`config.mk`:
```
export PLATFORM = ihp-sg13g2
export DESIGN_NAME = sprite_loader_flat
export DESIGN_NICKNAME = d
export VERILOG_FILES = /design/src/rtl/sprite_pkg.sv /design/src/rtl/sprite_loader_if.sv /design/src/rtl/sprite_addr_counter.sv /design/src/rtl/sprite_loader.sv /design/src/flat_wrapper.sv
export SDC_FILE = /design/constraint.sdc
export NUM_CORES = 1
export LEC_CHECK = 0
export BUFFER_PORTS_ARGS = -buffer_cell sg13g2_buf_2
export CORE_MARGIN = 25
export CORE_UTILIZATION = 52
export CTS_CLUSTER_DIAMETER = 150
export CTS_CLUSTER_SIZE = 5
export DETAILED_ROUTE_END_ITERATION = 7
export GPL_TIMING_DRIVEN = 0
export HOLD_SLACK_MARGIN = 0.08
export PLACE_DENSITY = 0.81
export SETUP_SLACK_MARGIN = 0.15
export SYNTH_ARGS = -nofsm -noshare
export SYNTH_HDL_FRONTEND = slang
export SYNTH_SLANG_ARGS = --single-unit
```
`constraint.sdc`:
```
create_clock -name clk -period 1.18 [get_ports clk]
set_input_delay 0.295 -clock clk [delete_from_list [all_inputs] [get_ports clk]]
set_output_delay 0.295 -clock clk [all_outputs]
set_load 0.01 [all_outputs]
```
`src/rtl/sprite_pkg.sv`:
```
// Constants and FSM encoding shared by the sprite loader, the sprite memory and the RGB
// output path.
package sprite_pkg;

    localparam int DATA_BITS    = 12;
    localparam int ADDR_BITS    = 10;
    localparam int ELEMENT_BITS = 3;
    localparam int SPRITE_WORDS = 400;

    typedef enum logic [1:0] {
        ST_IDLE   = 2'd0,
        ST_STREAM = 2'd1,
        ST_DONE   = 2'd2
    } loader_state_e;

endpackage : sprite_pkg

```
`src/rtl/sprite_loader_if.sv`:
```
// Pixel stream handshake plus sprite-memory write port.
// The loader sits on the slave side; the host and the memory sit on the master side.
interface sprite_loader_if #(
    parameter int ELEMENT_BITS = sprite_pkg::ELEMENT_BITS,
    parameter int ADDR_BITS    = sprite_pkg::ADDR_BITS,
    parameter int DATA_BITS    = sprite_pkg::DATA_BITS
);
    logic                    in_valid;
    logic [DATA_BITS-1:0]    in_data;
    logic                    in_ready;
    logic                    write_enable;
    logic [ELEMENT_BITS-1:0] write_element;
    logic [ADDR_BITS-1:0]    write_address;
    logic [DATA_BITS-1:0]    write_data;

    modport slave (
        input  in_valid, in_data,
        output in_ready, write_enable, write_element, write_address, write_data
    );

    modport master (
        output in_valid, in_data,
        input  in_ready, write_enable, write_element, write_address, write_data
    );
endinterface : sprite_loader_if

```
`src/rtl/sprite_addr_counter.sv`:
```
// Word address counter for one sprite load.
// Clear has priority over increment, and last_o flags the final word of the sprite.
module sprite_addr_counter #(
    parameter int ADDR_BITS    = sprite_pkg::ADDR_BITS,
    parameter int SPRITE_WORDS = sprite_pkg::SPRITE_WORDS
) (
    input  logic                 clk,
    input  logic                 rst_n,
    input  logic                 clear_i,
    input  logic                 inc_i,
    output logic [ADDR_BITS-1:0] count_o,
    output logic                 last_o
);
    localparam logic [ADDR_BITS-1:0] LAST_ADDR = ADDR_BITS'(SPRITE_WORDS - 1);

    logic [ADDR_BITS-1:0] count_q;
    logic [ADDR_BITS-1:0] count_d;

    // next count: clear, step or hold
    always_comb begin
        count_d = count_q;
        if (clear_i) begin
            count_d = '0;
        end else if (inc_i) begin
            count_d = count_q + ADDR_BITS'(1);
        end else begin
            count_d = count_q;
        end
    end

    // count register
    always_ff @(posedge clk or negedge rst_n) begin
        if (!rst_n) begin
            count_q <= '0;
        end else begin
            count_q <= count_d;
        end
    end

    assign count_o = count_q;
    assign last_o  = (count_q == LAST_ADDR);

endmodule : sprite_addr_counter

```
`src/rtl/sprite_loader.sv`:
```
// Streams handshaked pixels into one sprite slot of the sprite memory.
// Optionally holds off the stream during active video so displayed sprites never tear.
module sprite_loader
    import sprite_pkg::*;
#(
    parameter int ELEMENT_BITS = sprite_pkg::ELEMENT_BITS,
    parameter int ADDR_BITS    = sprite_pkg::ADDR_BITS,
    parameter int DATA_BITS    = sprite_pkg::DATA_BITS,
    parameter int SPRITE_WORDS = sprite_pkg::SPRITE_WORDS,
    parameter bit BLANK_ONLY   = 1'b1
) (
    input  logic                    clk,
    input  logic                    reset,
    input  logic                    start,
    input  logic [ELEMENT_BITS-1:0] start_element,
    input  logic                    abort,
    input  logic                    video_enable,
    output logic                    busy,
    output logic                    done,
    sprite_loader_if.slave          bus
);
    loader_state_e           state_q;
    logic [ELEMENT_BITS-1:0] element_q;
    logic                    busy_q;
    logic                    done_q;
    logic                    we_q;
    logic [ELEMENT_BITS-1:0] wr_element_q;
    logic [ADDR_BITS-1:0]    wr_address_q;
    logic [DATA_BITS-1:0]    wr_data_q;

    logic [ADDR_BITS-1:0]    count_s;
    logic                    last_s;
    logic                    ready_s;
    logic                    xfer_s;
    logic                    launch_s;

    // handshake decode; abort beats start so an aborted request never launches
    always_comb begin
        ready_s  = (state_q == ST_STREAM) && (!video_enable || !BLANK_ONLY);
        xfer_s   = ready_s && bus.in_valid;
        launch_s = (state_q == ST_IDLE) && start && !abort;
    end

    sprite_addr_counter #(
        .ADDR_BITS    (ADDR_BITS),
        .SPRITE_WORDS (SPRITE_WORDS)
    ) u_addr_counter (
        .clk     (clk),
        .rst_n   (reset),
        .clear_i (launch_s),
        .inc_i   (xfer_s),
        .count_o (count_s),
        .last_o  (last_s)
    );

    // load FSM with registered write port and status
    always_ff @(posedge clk or negedge reset) begin
        if (!reset) begin
            state_q      <= ST_IDLE;
            element_q    <= '0;
            busy_q       <= 1'b0;
            done_q       <= 1'b0;
            we_q         <= 1'b0;
            wr_element_q <= '0;
            wr_address_q <= '0;
            wr_data_q    <= '0;
        end else begin
            // a beat accepted in the abort cycle is still written
            we_q   <= xfer_s;
            done_q <= 1'b0;
            if (xfer_s) begin
                wr_element_q <= element_q;
                wr_address_q <= count_s;
                wr_data_q    <= bus.in_data;
            end
            case (state_q)
                ST_IDLE: begin
                    if (launch_s) begin
                        element_q <= start_element;
                        state_q   <= ST_STREAM;
                        busy_q    <= 1'b1;
                    end else begin
                        busy_q    <= 1'b0;
                    end
                end
                ST_STREAM: begin
                    if (abort) begin
                        state_q <= ST_IDLE;
                        busy_q  <= 1'b0;
                    end else if (xfer_s && last_s) begin
                        state_q <= ST_DONE;
                        done_q  <= 1'b1;
                        busy_q  <= 1'b1;
                    end else begin
                        busy_q  <= 1'b1;
                    end
                end
                ST_DONE: begin
                    state_q <= ST_IDLE;
                    busy_q  <= 1'b0;
                end
                default: begin
                    state_q <= ST_IDLE;
                    busy_q  <= 1'b0;
                end
            endcase
        end
    end

    assign bus.in_ready      = ready_s;
    assign bus.write_enable  = we_q;
    assign bus.write_element = wr_element_q;
    assign bus.write_address = wr_address_q;
    assign bus.write_data    = wr_data_q;
    assign busy              = busy_q;
    assign done              = done_q;

endmodule : sprite_loader
```
`src/flat_wrapper.sv`:
```
// flat-port wrapper written by rule: the top's interface ports become plain ports
module sprite_loader_flat import sprite_pkg::*;
#(
    parameter int ELEMENT_BITS = sprite_pkg::ELEMENT_BITS,
    parameter int ADDR_BITS    = sprite_pkg::ADDR_BITS,
    parameter int DATA_BITS    = sprite_pkg::DATA_BITS,
    parameter int SPRITE_WORDS = sprite_pkg::SPRITE_WORDS,
    parameter bit BLANK_ONLY   = 1'b1
)
  (clk, reset, start, start_element, abort, video_enable, busy, done, bus_in_valid, bus_in_data, bus_in_ready, bus_write_enable, bus_write_element, bus_write_address, bus_write_data);
  sprite_loader_if #(.ELEMENT_BITS(ELEMENT_BITS), .ADDR_BITS(ADDR_BITS), .DATA_BITS(DATA_BITS)) bus_i ();
  input  logic clk;
  input  logic reset;
  input  logic start;
  input  logic [ELEMENT_BITS-1:0] start_element;
  input  logic abort;
  input  logic video_enable;
  output logic busy;
  output logic done;
  input wire logic [$bits(bus_i.in_valid)-1:0] bus_in_valid;
  input wire logic [$bits(bus_i.in_data)-1:0] bus_in_data;
  output wire logic [$bits(bus_i.in_ready)-1:0] bus_in_ready;
  output wire logic [$bits(bus_i.write_enable)-1:0] bus_write_enable;
  output wire logic [$bits(bus_i.write_element)-1:0] bus_write_element;
  output wire logic [$bits(bus_i.write_address)-1:0] bus_write_address;
  output wire logic [$bits(bus_i.write_data)-1:0] bus_write_data;
  assign bus_i.in_valid = bus_in_valid;
  assign bus_i.in_data = bus_in_data;
  assign bus_in_ready = bus_i.in_ready;
  assign bus_write_enable = bus_i.write_enable;
  assign bus_write_element = bus_i.write_element;
  assign bus_write_address = bus_i.write_address;
  assign bus_write_data = bus_i.write_data;
  sprite_loader #(.ELEMENT_BITS(ELEMENT_BITS), .ADDR_BITS(ADDR_BITS), .DATA_BITS(DATA_BITS), .SPRITE_WORDS(SPRITE_WORDS), .BLANK_ONLY(BLANK_ONLY)) u_core (.clk(clk), .reset(reset), .start(start), .start_element(start_element), .abort(abort), .video_enable(video_enable), .busy(busy), .done(done), .bus(bus_i));
endmodule
```
Yosys cells after proc, flatten, opt, wreduce, memory -nomap -nowiden. Index checks and enable logic that the tools add are counted.

Bits in registers: 43. Latch bits: 0. RAM bits: 0. Bits in read-only memories: 0. Output and inout port bits: 29. Logic and storage cells: 37. Memories: 0.

Add/subtract/negate cells: 1. $mul: 0. Divide/modulo/power cells: 0. $lt $le $gt $ge: 0. Equality and inequality tests: 4. Shift-type cells: 0. Multiplexer cells: 12. Bitwise logic cells: 0. Reductions and logical operators: 11.

Operators by type and width (count): $mux W10 (2); $add A10 B1 Y10 const B (1); $eq A10 B9 Y1 const B (1); $mux W2 (3); $logic_and A1 B1 Y1 (5); $mux W1 (5); $pmux W2 S2 (1); $reduce_and A2 Y1 (2); $ne A3 B3 Y1 const B (1); $eq A2 B1 Y1 const B (1); $logic_not A1 Y1 (2); $logic_not A2 Y1 (1); $ne A2 B1 Y1 const B (1); $pmux W1 S2 (1); $reduce_bool A2 Y1 (1).

Logic depth before layout (Yosys ltp). Gate-level depths: netlist of the first run.

Depth in word-level cells: 7. Mapped depth: 6. Mapped depth without buffers: 4.

Hierarchy. From an unflattened synthesis of the first run, not the netlist that was laid out.

Cell total of the unflattened synthesis: 132. Area total of the unflattened synthesis: 3269.5 µm².

Modules (own cells, without submodules): sprite_loader (times used 1, cells each 78, area an instance 2311.5 µm², seq. area each 1616.6 µm²); sprite_addr_counter (times used 1, cells each 54, area an instance 958.0 µm², seq. area each 489.9 µm²).

Worst setup path after synthesis of the first run. Ideal clock, no wire load.

Kind: input -> register. Start: in bus_in_valid. End: reg u_core.u_addr_counter.count_q[9], in the netlist u_core.u_addr_counter.count_o[9]. Arrival time: 0.905 ns. Required time: 1.058 ns. Path slack: 0.153 ns. Cell stages on the path: 5. Path buffers: 1. Cell sequence: and2_1 > nand3_1 > buf_1 > nor3_1 > mux2_1.

Longest elaborated chain between the ends: 2.

RTL lines: from (decl) (RTL line flat_wrapper.sv:20) `input wire logic [$bits(bus_i.in_valid)-1:0] bus_in_valid;`; $logic_and A1 B1 Y1 (RTL line sprite_loader.sv:40) `xfer_s = ready_s && bus.in_valid;`; $reduce_bool A2 Y1 (no source line); to (signal assigned) (RTL line sprite_addr_counter.sv:36) `count_q <= count_d;`; to (decl) (RTL line sprite_addr_counter.sv:16) `logic [ADDR_BITS-1:0] count_q;`.

Every way passes these cells. A chain may end at the register's enable or synchronous reset.

Worst setup path after layout of the first run.
Start: reg u_core.state_q[0]. End: reg u_core.wr_address_q[3], in the netlist u_core.bus.write_address[3].

Longest elaborated chain between the ends: 3.

RTL lines: from (decl) (RTL line sprite_loader.sv:22) `loader_state_e state_q;`; from (signal assigned) (RTL line sprite_loader.sv:59) `state_q <= ST_IDLE;`; from (signal assigned) (RTL line sprite_loader.sv:80) `state_q <= ST_STREAM;`; from (signal assigned) (RTL line sprite_loader.sv:88) `state_q <= ST_IDLE;`; $eq A2 B1 Y1 (RTL line sprite_loader.sv:39) `ready_s = (state_q == ST_STREAM) && (!video_enable || !BLANK_ONLY);`; $logic_and A1 B1 Y1 (RTL line sprite_loader.sv:39); $logic_and A1 B1 Y1 (RTL line sprite_loader.sv:40); to (signal assigned) (RTL line sprite_loader.sv:73) `wr_address_q <= count_s;`; to (decl) (RTL line sprite_loader.sv:28) `logic [ADDR_BITS-1:0] wr_address_q;`.

Every way passes these cells.

==> reports/summary.json, run 1 <==
{
  "status": {
    "run_status": "finished clean"
  },
  "setup_path": {
    "path_max_fanout": 8,
    "worst_ep_required_time_ns": 1.29,
    "cp_data_arrival_time_ns": 1.20,
    "critical_path.endpoint_type": "flip-flop",
    "worstSetupPathType": "reg -> reg",
    "setup.reg_to_reg.worst_slack_ns": 0.09,
    "worst_setup_path_start_kind": "flip-flop"
  },
  "place": {
    "dp_cells": 197,
    "placement.setup.worst_slack_ns": -0.334,
    "place.port_buffers": 49,
    "dp_hpwl_um": 4680,
    "globalplace.congestion": 0.494
  },
  "cells_and_area": {
    "design.final.nets": 242,
    "multi_input_area_um2": 1060,
    "area_growth_pct": 29.5,
    "stdcell_count": 224,
    "num_antenna_cells": 0,
    "post-route-util": 0.709,
    "post_route_cells_drive_above_1_share": 0.353,
    "final-seq-area_um2": 2110,
    "num-fill-cells": 258
  },
  "yosys": {
    "synthesis.area_um2": 3240,
    "ys_ff_latch": 43,
    "synth_warnings": 1,
    "synth_fp_nets": 158,
    "syn_inst": 137,
    "synth_area_per_cell_um2": 23.6,
    "synth_ff_type": "sg13g2_dfrbpq_1",
    "number_of_different_library_cells_in_the_post_synthesis_netlist": 25,
    "register_area_share_after_synthesis": 0.651
  },
  "sta": {
    "post-route-worst-setup-slack_ns": 0.0921,
    "clock.fmax_ghz": 0.919,
    "final_max_slew_viol_count": 0,
    "period_needed_ns": 1.09,
    "grt_setup_unrepaired": "true",
    "worst_slew_margin": 0.907,
    "tightestPinTransition_ns": 0.234,
    "fanout_violations": 0,
    "layout_worst_path_cycle_share": 0.922,
    "final_hold_viol_count": 0,
    "final-setup-viol-count": 0,
    "finalClockSkew_ns": 0.00589
  },
  "clock_network": {
    "worst_skew_pair.late_latency_ns": 0.23,
    "cts-buffers-inserted": 9,
    "cts_tree": "built",
    "cts.path.max_buffers": 2,
    "clock_sink_count": 43,
    "cts_root_buf": "sg13g2_buf_4",
    "register_clock_pin_slew_on_the_reported_worst_setup_and_hold_paths_ns": 0.05,
    "h_tree_depth": 3,
    "post_cts_hold_buffer_count": 0
  },
  "floorplanning": {
    "row_count": 20,
    "floorplan.initialDensity": 0.547,
    "io-pin-count": 50,
    "core_area_um2": 5910,
    "die_h_um": 129,
    "die_w_um": 129,
    "n_tap_cell": 0,
    "die_area_um2": 16600
  },
  "power": {
    "totalPowerFinal_mw": 3.44,
    "p_leak_nw": 139,
    "power_density_nw_per_um2": 819,
    "ir_worst_vdd_mv": 3.74
  },
  "run": {
    "drv.max_cap_violation_count": 0
  },
  "global_route": {
    "grt_first_pass_wirelength_um": 9180,
    "use_metal2": 0.133,
    "globalRouteOverflowTotal": 0,
    "first_global_vias": 1365,
    "global_route.usage.total": 0.0521,
    "grt.metal3_usage": 0.0814,
    "maximum_number_of_pins_on_one_net_before_global_route_repair": 9,
    "grt.metal4_usage": 0,
    "grt-busiest-layer": "Metal2",
    "number_of_antenna_violations_at_the_first_check_in_global_routing": 0
  },
  "detailed_routing": {
    "route.antenna.remaining_nets": 0,
    "detail_route.wl_per_cell_um": 28.8,
    "avgViaCountPerCell": 6.08,
    "vias": 1363,
    "drc_errors": 0,
    "drt-initial-drc-count": 46,
    "wirelength_um": 6460,
    "first_pass_iters": 4
  },
  "min_path": {
    "worst_hold_path_type": "in -> reg"
  }
}
critical path, stage by stage, from the launching register on:
cell and delay [ns]:
sg13g2_dfrbpq_2 0.20, sg13g2_nor2b_2 0.14, sg13g2_nand3_1 0.16, sg13g2_buf_4 0.13, sg13g2_buf_16 0.08, sg13g2_buf_16 0.07, sg13g2_buf_16 0.07, sg13g2_mux2_1 0.12
cells in the mapped netlist, types with 2 or more instances:
| library cell | n | area [µm²] |
|---|---|---|
| sg13g2_nor2_1 | 11 | 79.8 |
| sg13g2_o21ai_1 | 8 | 72.6 |
| sg13g2_mux2_1 | 26 | 472 |
| sg13g2_xnor2_1 | 2 | 29.0 |
| sg13g2_dfrbpq_1 | 43 | 2110 |
| sg13g2_nand3b_1 | 2 | 25.4 |
| sg13g2_a21oi_1 | 5 | 45.4 |
| sg13g2_and2_1 | 2 | 18.1 |
| sg13g2_inv_1 | 6 | 32.7 |
| sg13g2_and3_1 | 2 | 25.4 |
| sg13g2_a21o_1 | 2 | 25.4 |
| sg13g2_buf_1 | 2 | 14.5 |
| sg13g2_xor2_1 | 2 | 29.0 |
| sg13g2_nand3_1 | 3 | 27.2 |
| sg13g2_nand2_1 | 5 | 36.3 |
| sg13g2_nand4_1 | 4 | 43.5 |
| sg13g2_buf_4 | 2 | 29.0 |
| sg13g2_or3_1 | 3 | 38.1 |
per-layer routing:
metal	up-vias	wire [µm]
Metal1	688	-
Metal2	657	3560
Metal3	18	2830
Metal4	0	65
Metal5	-	0
logic make-up (layout without fill, tap and decap cells):
logic type	Yosys count	after routing	synth area share
xor gates and xnor gates	4	4	0.0179
buffers and inverters	11	98	0.0263
DFF	43	43	0.651
and+or+nand+nor	38	38	0.115
AOI/OAI and AO/OA	15	15	0.0443
muxes	26	26	0.146
what timing repair did:
item | CTS | global route
cloned | 0 | 0
setup endpoints to repair | 34 | 18
pin swaps | 3 | 9
hold endpoints to repair | 0 | 0
setup buffers | 6 | 7
gates resized for setup | 15 | 10
worst paths after layout:
kind / startpoint / to / cells after the start
setup / recovery: u_core.state_q[0] / u_core.bus.write_address[3] / 7
setup reg to reg: u_core.state_q[0] / u_core.bus.write_address[3] / 7
hold reg to reg: u_core.bus.write_address[9] / u_core.bus.write_address[9] / 2
min in group asynchronous: reset / u_core.state_q[0] / 2
max in group asynchronous: reset / u_core.element_q[1] / 4
hold / removal: abort / u_core.state_q[1] / 2
registers in the layout, summed over array words and instances (netlist names):
register / count
u_core.done: 1
u_core.bus.write_data: 12
u_core.bus.write_enable: 1
u_core.state_q: 2
u_core.bus.write_element: 3
u_core.bus.write_address: 10
u_core.u_addr_counter.count_o: 10
u_core.element_q: 3
u_core.busy: 1
layout make-up:
| type | instances | area share |
|---|---|---|
| Multi-Input combinational cell | 83 | 0.253 |
| Timing Repair Buffer | 73 | 0.178 |
| Clock inverter | 5 | 0.00649 |
| Inverter | 6 | 0.00779 |
| Buffer | 5 | 0.0203 |
| Clock buffer | 9 | 0.0312 |
| Sequential cell | 43 | 0.504 |
report_power, final:
part | switching, mW | total (mW) | internal, mW
registers | 0.0751 | 2.35 | 2.27
logic | 0.199 | 0.476 | 0.277
clock network | 0.318 | 0.611 | 0.293
cell usage in the layout, fill, tap and decap left out:
master / n
sg13g2_buf_2: 53
sg13g2_dfrbpq_1: 40
sg13g2_mux2_1: 26
sg13g2_buf_1: 17
sg13g2_buf_4: 12
sg13g2_nor2_1: 11
sg13g2_inv_1: 11
sg13g2_o21ai_1: 8
sg13g2_nand2_1: 5
sg13g2_nand4_1: 4
sg13g2_a21oi_1: 4
sg13g2_nand3_1: 3
sg13g2_buf_16: 3
sg13g2_or3_1: 3
sg13g2_dfrbpq_2: 3
sg13g2_and2_1: 2
sg13g2_a21o_1: 2
sg13g2_nand3b_1: 2
sg13g2_xnor2_1: 2
sg13g2_xor2_1: 2
sg13g2_buf_8: 2
sg13g2_nand2b_1: 1
sg13g2_nor2b_2: 1
sg13g2_and3_2: 1
sg13g2_and4_2: 1
sg13g2_nor4_1: 1
sg13g2_and3_1: 1
sg13g2_nor4_2: 1
sg13g2_a21oi_2: 1
sg13g2_nor3_2: 1
metrics by stage:
step                instance area, µm²  hold WS [ns]  setup TNS, ns
finish                            4190         0.227              0
detailed placement                3760         0.283          -2.81
floorplan                         3240         0.288              0
CTS                               4020         0.222              0
global placement                  3680         0.273       -0.00478
global route                      4190         0.211              0
No activity file was read; power rests on OpenSTA's default activity.
==> run 2: changes to the inputs <==
ABC_AREA = 0   (was unset)
CORE_UTILIZATION = 45   (was 52)
PLACE_DENSITY = 0.72   (was 0.81)
clock period = 1.2 ns   (was 1.18 ns; I/O delays follow)
==> reports/summary.json, run 2 (synthesized netlist as in run 1, its figures left out) <==
{
  "status": {
    "run_status": "finished clean"
  },
  "cells_and_area": {
    "area_growth": {"value": 29.4, "unit": "%", "change": "about the same"},
    "design.final.nets": {"value": 244, "change": "+0.83%"},
    "post_route_cells_drive_above_1_share": {"value": 0.332, "change": "-0.0208"},
    "layout_commonest_cell": "sg13g2_buf_2",
    "stdcell_count": {"value": 226, "change": "+0.89%"},
    "num_antenna_cells": {"value": 0, "change": "unchanged"},
    "flip_flop_count_of_the_largest_register_after_layout": {"value": 12, "change": "unchanged"},
    "finalInstanceArea": {"value": 4190, "unit": "µm²", "change": "about the same"},
    "layout.cells.most_common_list": "53 x sg13g2_buf_2, 41 x sg13g2_dfrbpq_1, 26 x sg13g2_mux2_1, 21 x sg13g2_buf_1"
  },
  "setup_path": {
    "r2r-start": "u_core.state_q[0]",
    "setup.reg_to_reg.worst_slack": {"value": 0.14, "unit": "ns", "change": "+0.05 ns"},
    "worstSetupPathType": "reg -> reg",
    "cp_data_arrival_time": {"value": 1.18, "unit": "ns", "change": "-0.02 ns"},
    "worst_setup_path_start_kind": "flip-flop",
    "worst_ep_required_time": {"value": 1.31, "unit": "ns", "change": "+0.02 ns"},
    "worst_r2r_endpoint": "u_core.u_addr_counter.count_o[9]",
    "worst-r2r-cell-count": {"value": 6, "change": "-1"},
    "path_max_fanout": {"value": 7, "change": "-1"},
    "critical_path.endpoint_type": "flip-flop"
  },
  "sta": {
    "worst_hold_slack": {"value": 0.234, "unit": "ns", "change": "+0.00638 ns"},
    "layout_worst_path_cycle_share": {"value": 0.886, "change": "-0.0364"},
    "final-setup-viol-count": {"value": 0, "change": "unchanged"},
    "final_hold_viol_count": {"value": 0, "change": "unchanged"},
    "setup_total_negative_slack": {"value": 0, "unit": "ns", "change": "unchanged"},
    "final_max_slew_viol_count": {"value": 0, "change": "unchanged"},
    "period_needed": {"value": 1.06, "unit": "ns", "change": "-0.0253 ns"},
    "tightestPinTransition": {"value": 0.244, "unit": "ns", "change": "+0.00936 ns"},
    "grt_setup_unrepaired": "true",
    "clock.fmax": {"value": 0.941, "unit": "GHz", "change": "+2.4%"},
    "fanout_violations": {"value": 0, "change": "unchanged"},
    "worst_slew_margin": {"value": 0.903, "change": "-0.00373"},
    "finalClockSkew": {"value": 0.00285, "unit": "ns", "change": "-0.00303 ns"}
  },
  "min_path": {
    "timing.hold.worst_endpoint": "u_core.done",
    "worst_hold_path_type": "in -> reg",
    "hold_depth": {"value": 2, "change": "unchanged"},
    "timing.hold.worst.start": "abort"
  },
  "detailed_routing": {
    "wl_metal3": {"value": 2760, "unit": "µm", "change": "-2.6%"},
    "drc_errors": {"value": 0, "change": "unchanged"},
    "metal4WireLength": {"value": 176, "unit": "µm", "change": "+170%"},
    "detail_route.wl_per_cell": {"value": 28.9, "unit": "µm", "change": "+0.24%"},
    "detail_route.wirelength.metal2": {"value": 3600, "unit": "µm", "change": "+1.0%"},
    "avgViaCountPerCell": {"value": 5.91, "change": "-2.9%"},
    "wirelength": {"value": 6530, "unit": "µm", "change": "+1.1%"},
    "first_pass_iters": {"value": 4, "change": "unchanged"},
    "route.antenna.remaining_nets": {"value": 0, "change": "unchanged"},
    "vias": {"value": 1335, "change": "-2.1%"},
    "drt-initial-drc-count": {"value": 66, "change": "+43%"}
  },
  "floorplanning": {
    "row_count": {"value": 22, "change": "+10%"},
    "core_area": {"value": 6990, "unit": "µm²", "change": "+18%"},
    "n_tap_cell": {"value": 0, "change": "unchanged"},
    "io-pin-count": {"value": 50, "change": "unchanged"},
    "die_h": {"value": 135, "unit": "µm", "change": "+4.6%"},
    "die_area": {"value": 18200, "unit": "µm²", "change": "+9.4%"},
    "floorplan.initialDensity": {"value": 0.463, "change": "-0.0839"},
    "die_w": {"value": 135, "unit": "µm", "change": "+4.6%"}
  },
  "run": {
    "drv.max_cap_violation_count": {"value": 0, "change": "unchanged"}
  },
  "clock_network": {
    "worst_skew_pair.late_latency": {"value": 0.23, "unit": "ns", "change": "about the same"},
    "cts.path.max_buffers": {"value": 2, "change": "unchanged"},
    "register_clock_pin_slew_on_the_reported_worst_setup_and_hold_paths": {"value": 0.04, "unit": "ns", "change": "about the same"},
    "cts-buffers-inserted": {"value": 9, "change": "unchanged"},
    "cts_tree": "built",
    "cts_root_buf": "sg13g2_buf_4",
    "h_tree_depth": {"value": 3, "change": "unchanged"},
    "clock_sink_count": {"value": 43, "change": "unchanged"}
  },
  "power": {
    "ir_worst_vdd": {"value": 3.46, "unit": "mV", "change": "-7.6%"},
    "power_density": {"value": 807, "unit": "nW/µm²", "change": "-1.5%"},
    "totalPowerFinal": {"value": 3.38, "unit": "mW", "change": "-1.6%"},
    "p_leak": {"value": 201, "unit": "nW", "change": "+45%"}
  },
  "global_route": {
    "maximum_number_of_pins_on_one_net_before_global_route_repair": {"value": 9, "change": "unchanged"},
    "globalRouteOverflowTotal": {"value": 0, "change": "unchanged"},
    "grt_first_pass_wirelength": {"value": 9630, "unit": "µm", "change": "+4.9%"},
    "first_global_vias": {"value": 1393, "change": "+2.1%"},
    "number_of_antenna_violations_at_the_first_check_in_global_routing": {"value": 0, "change": "unchanged"},
    "global_route.usage.total": {"value": 0.0499, "change": "-0.00224"}
  },
  "place": {
    "dp_hpwl": {"value": 4910, "unit": "µm", "change": "+5.0%"},
    "globalplace.congestion": {"value": 0.526, "change": "+6.5%"},
    "place.port_buffers": {"value": 49, "change": "unchanged"},
    "dp_cells": {"value": 197, "change": "unchanged"},
    "placed_area": {"value": 3760, "unit": "µm²", "change": "unchanged"}
  }
}
## run 2: cell types whose count changed in the layout (fill, tap and decap cells not counted), sizes merged
cell / before / now
buf: 87 / 89
## run 2: worst max path at each step
| stage | cells after the start | slack, ns | endpoint | start |
|---|---|---|---|---|
| 5_1_grt | 6 | 0.09 | u_core.u_addr_counter.count_o[9] | u_core.state_q[0] |
| 3_3_place_gp | 5 | -0.006 | u_core.state_q[0] | bus_in_valid |
| 4_1_cts | 7 | 0.15 | u_core.bus.write_address[1] | u_core.state_q[0] |
| 3_5_place_dp | 8 | -0.35 | u_core.bus.write_element[1] | video_enable |
| 6_report | 6 | 0.14 | u_core.u_addr_counter.count_o[9] | u_core.state_q[0] |
| 2_1_floorplan | 5 | 0.17 | u_core.u_addr_counter.count_o[9] | bus_in_valid |
## run 2: what timing repair did
item                       CTS  global route
resized for setup           13             9
gates cloned                 0             0
hold buffers                 0             0
setup endpoints to repair   34            24
pin swaps                    4             3
setup buffers                6             9
## run 2: stage by stage
stage	worst slack (ns)	utilization
6_report	0.137	0.600
5_1_grt	0.0904	0.600
4_1_cts	0.147	0.578
3_5_place_dp	-0.349	0.538
3_3_place_gp	-0.00589	0.527
2_1_floorplan	0.168	-
## run 2: report_power, final
part | total [mW] | internal [mW] | switching, mW
clock | 0.609 | 0.288 | 0.321
sequential | 2.31 | 2.24 | 0.0765
combinational | 0.460 | 0.263 | 0.197
## run 2: layout make-up
class	count	area, µm²
fillers	361	2800
multi-input cells	83	1060
repair buffers	75	731
clock inverters	5	27.2
flip-flops and latches	43	2110
clock buffers	9	131
inverters	6	32.7
plain buffers	5	99.8
## run 2: per-layer routing
layer | share of wire | track usage | up-vias
Metal4 | 0.027 | 0 | 0
Metal5 | 0 | 0 | -
Metal1 | - | - | 689
Metal3 | 0.42 | 0.0723 | 37
Metal2 | 0.55 | 0.135 | 609
## run 2: critical path, stage by stage (launching register included)
cell and delay, ns:
sg13g2_dfrbpq_2 0.20, sg13g2_nor2b_2 0.13, sg13g2_buf_2 0.11, sg13g2_nand3_1 0.09, sg13g2_buf_2 0.13, sg13g2_nor3_2 0.11
sg13g2_mux2_1 0.18
==> run 3: changes to the inputs <==
==> constraint.sdc (replaced) <==
create_clock -name clk -period 1.2 [get_ports clk]
set_input_delay 0.24 -clock clk [delete_from_list [all_inputs] [get_ports clk]]
set_output_delay 0.24 -clock clk [all_outputs]
set_load 0.01 [all_outputs]
==> reports/summary.json, run 3 (synthesized netlist as in run 1, its figures left out) <==
{
  "status": {
    "run_status": "finished clean"
  },
  "sta": {
    "clock.fmax": {"value": 0.956, "unit": "GHz", "change": "+1.6%"},
    "tightestPinTransition": {"value": 0.251, "unit": "ns", "change": "+0.00768 ns"},
    "period_needed": {"value": 1.05, "unit": "ns", "change": "-0.0164 ns"},
    "grt_setup_unrepaired": "true",
    "fanout_violations": {"value": 0, "change": "unchanged"},
    "final-setup-viol-count": {"value": 0, "change": "unchanged"},
    "worst_slew_margin": {"value": 0.900, "change": "-0.00306"},
    "finalClockSkew": {"value": 0.00254, "unit": "ns", "change": "-0.000313 ns"},
    "layout_worst_path_cycle_share": {"value": 0.872, "change": "-0.0137"},
    "final_hold_viol_count": {"value": 0, "change": "unchanged"},
    "worst_hold_slack": {"value": 0.173, "unit": "ns", "change": "-0.0605 ns"},
    "post-route-worst-setup-slack": {"value": 0.154, "unit": "ns", "change": "+0.0164 ns"},
    "final_max_slew_viol_count": {"value": 0, "change": "unchanged"}
  },
  "min_path": {
    "hold_depth": {"value": 2, "change": "unchanged"},
    "timing.hold.worst_endpoint": "u_core.done",
    "worst_hold_path_type": "in -> reg",
    "timing.hold.worst.start": "abort"
  },
  "setup_path": {
    "worst_setup_path_start_kind": "flip-flop",
    "crit_path_frequent_cell": "sg13g2_buf_2",
    "worst_r2r_endpoint": "u_core.u_addr_counter.count_o[9]",
    "worst_ep_required_time": {"value": 1.31, "unit": "ns", "change": "about the same"},
    "worst-r2r-cell-count": {"value": 6, "change": "unchanged"},
    "largest_stage_delay_on_the_critical_path": {"value": 0.20, "unit": "ns", "change": "about the same"},
    "cp_data_arrival_time": {"value": 1.16, "unit": "ns", "change": "-0.02 ns"},
    "r2r-start": "u_core.state_q[0]",
    "critical_path.endpoint_type": "flip-flop",
    "critical_path.slowest_cell": "sg13g2_dfrbpq_2",
    "worstSetupPathType": "reg -> reg",
    "path_max_fanout": {"value": 7, "change": "unchanged"},
    "timing.critical_path.cells": "nor2b_2, buf_2, nand3_1, buf_2, nor3_2, mux2_1",
    "setup.reg_to_reg.worst_slack": {"value": 0.15, "unit": "ns", "change": "+0.02 ns"}
  },
  "floorplanning": {
    "n_tap_cell": {"value": 0, "change": "unchanged"},
    "die_w": {"value": 135, "unit": "µm", "change": "unchanged"},
    "floorplan.initialDensity": {"value": 0.463, "change": "unchanged"},
    "die_area": {"value": 18200, "unit": "µm²", "change": "unchanged"},
    "row_count": {"value": 22, "change": "unchanged"},
    "core_area": {"value": 6990, "unit": "µm²", "change": "unchanged"},
    "die_h": {"value": 135, "unit": "µm", "change": "unchanged"},
    "io-pin-count": {"value": 50, "change": "unchanged"}
  },
  "detailed_routing": {
    "drc_errors": {"value": 0, "change": "unchanged"},
    "detail_route.wl_per_cell": {"value": 29.0, "unit": "µm", "change": "+0.35%"},
    "drt-initial-drc-count": {"value": 74, "change": "+12%"},
    "metal4WireLength": {"value": 165, "unit": "µm", "change": "-6.3%"},
    "wirelength": {"value": 6580, "unit": "µm", "change": "+0.80%"},
    "first_pass_iters": {"value": 4, "change": "unchanged"},
    "vias": {"value": 1363, "change": "+2.1%"},
    "route.antenna.remaining_nets": {"value": 0, "change": "unchanged"},
    "avgViaCountPerCell": {"value": 6.00, "change": "+1.6%"},
    "wl_metal3": {"value": 2770, "unit": "µm", "change": "+0.43%"},
    "detail_route.wirelength.metal2": {"value": 3650, "unit": "µm", "change": "+1.4%"}
  },
  "place": {
    "placement.setup.worst_slack": {"value": -0.289, "unit": "ns", "change": "+0.0600 ns"},
    "dp_hpwl": {"value": 4910, "unit": "µm", "change": "unchanged"},
    "place.port_buffers": {"value": 49, "change": "unchanged"},
    "globalplace.congestion": {"value": 0.526, "change": "unchanged"},
    "placed_area": {"value": 3760, "unit": "µm²", "change": "unchanged"}
  },
  "global_route": {
    "first_global_vias": {"value": 1393, "change": "unchanged"},
    "grt_first_pass_wirelength": {"value": 9630, "unit": "µm", "change": "unchanged"},
    "maximum_number_of_pins_on_one_net_before_global_route_repair": {"value": 9, "change": "unchanged"},
    "globalRouteOverflowTotal": {"value": 0, "change": "unchanged"},
    "number_of_antenna_violations_at_the_first_check_in_global_routing": {"value": 0, "change": "unchanged"},
    "global_route.usage.total": {"value": 0.0499, "change": "unchanged"}
  },
  "cells_and_area": {
    "layout_commonest_cell": "sg13g2_buf_2",
    "design.final.nets": {"value": 245, "change": "+0.41%"},
    "post_route_cells_drive_above_1_share": {"value": 0.335, "change": "+0.00294"},
    "num-fill-cells": {"value": 362, "change": "+0.28%"},
    "flip_flop_count_of_the_largest_register_after_layout": {"value": 12, "change": "unchanged"},
    "finalInstanceArea": {"value": 4180, "unit": "µm²", "change": "-0.22%"},
    "layout.cells.most_common_list": "54 x sg13g2_buf_2, 39 x sg13g2_dfrbpq_1, 26 x sg13g2_mux2_1, 22 x sg13g2_buf_1",
    "area_growth_pct": 29.1,
    "num_antenna_cells": {"value": 0, "change": "unchanged"}
  },
  "clock_network": {
    "cts_root_buf": "sg13g2_buf_4",
    "register_clock_pin_slew_on_the_reported_worst_setup_and_hold_paths": {"value": 0.04, "unit": "ns", "change": "about the same"},
    "h_tree_depth": {"value": 3, "change": "unchanged"},
    "clock_sink_count": {"value": 43, "change": "unchanged"},
    "cts.path.max_buffers": {"value": 2, "change": "unchanged"},
    "cts_tree": "built",
    "worst_skew_pair.late_latency": {"value": 0.23, "unit": "ns", "change": "about the same"},
    "post_cts_hold_buffer_count": {"value": 0, "change": "unchanged"},
    "cts-buffers-inserted": {"value": 9, "change": "unchanged"}
  },
  "power": {
    "p_leak": {"value": 201, "unit": "nW", "change": "about the same"},
    "power_density": {"value": 808, "unit": "nW/µm²", "change": "+0.15%"},
    "ir_worst_vdd": {"value": 3.42, "unit": "mV", "change": "-1.2%"}
  },
  "run": {
    "drv.max_cap_violation_count": {"value": 0, "change": "unchanged"}
  }
}
[run 3: cell count changes in the layout (fill, tap and decap cells not counted), sizes merged]
| cell | change |
|---|---|
| buf | +1 |
[run 3: worst max path at each step]
stage | from | to | slack [ns]
2_1_floorplan | u_core.state_q[0] | u_core.u_addr_counter.count_o[9] | 0.23
3_3_place_gp | bus_in_valid | u_core.state_q[0] | 0.05
3_5_place_dp | video_enable | u_core.bus.write_element[1] | -0.29
4_1_cts | u_core.state_q[0] | u_core.bus.write_address[1] | 0.15
5_1_grt | u_core.state_q[0] | u_core.u_addr_counter.count_o[9] | 0.1
6_report | u_core.state_q[0] | u_core.u_addr_counter.count_o[9] | 0.15
[run 3: layer usage]
layer | GRT usage | vias up | part of all wire
Metal5 | 0 | - | 0
Metal2 | 0.135 | 626 | 0.55
Metal3 | 0.0723 | 47 | 0.42
Metal4 | 0 | 0 | 0.025
Metal1 | - | 690 | -
[run 3: cell type report]
type                       instances  area, µm²  area share
sequential                        43       2110       0.506
multi-input combinational         83       1050       0.252
timing repair buffer              76        738       0.177
clock buffer                       9        131      0.0313
buffer                             5       85.3      0.0204
inverter                           6       32.7     0.00781
clock inverter                     5       27.2     0.00651
[run 3: report_power, final]
group / internal (mW) / total [mW] / switching (mW)
logic: 0.263 / 0.460 / 0.197
clock network: 0.288 / 0.607 / 0.319
registers: 2.24 / 2.31 / 0.0763
[run 3: metrics by stage]
stage	utilization	total power, mW	setup TNS [ns]	cells
after floorplan	-	2.52	0	137
after global placement	0.527	2.74	0	186
after detailed placement	0.538	2.77	-1.85	197
after CTS	0.578	3.38	0	217
after global routing	0.598	3.52	0	227
final	0.598	3.38	0	227
[run 3: timing repair]
item / CTS / global route
setup endpoints to repair: 34 / 23
gates resized for setup: 13 / 9
pin swaps: 4 / 3
setup buffers: 6 / 10
[run 3: critical path: cells and delay by family, from the launching register on]
family / cells / cell delay, ns
mux: 1 / 0.18
flops: 1 / 0.20
buf+inv: 2 / 0.24
simple gates: 3 / 0.32
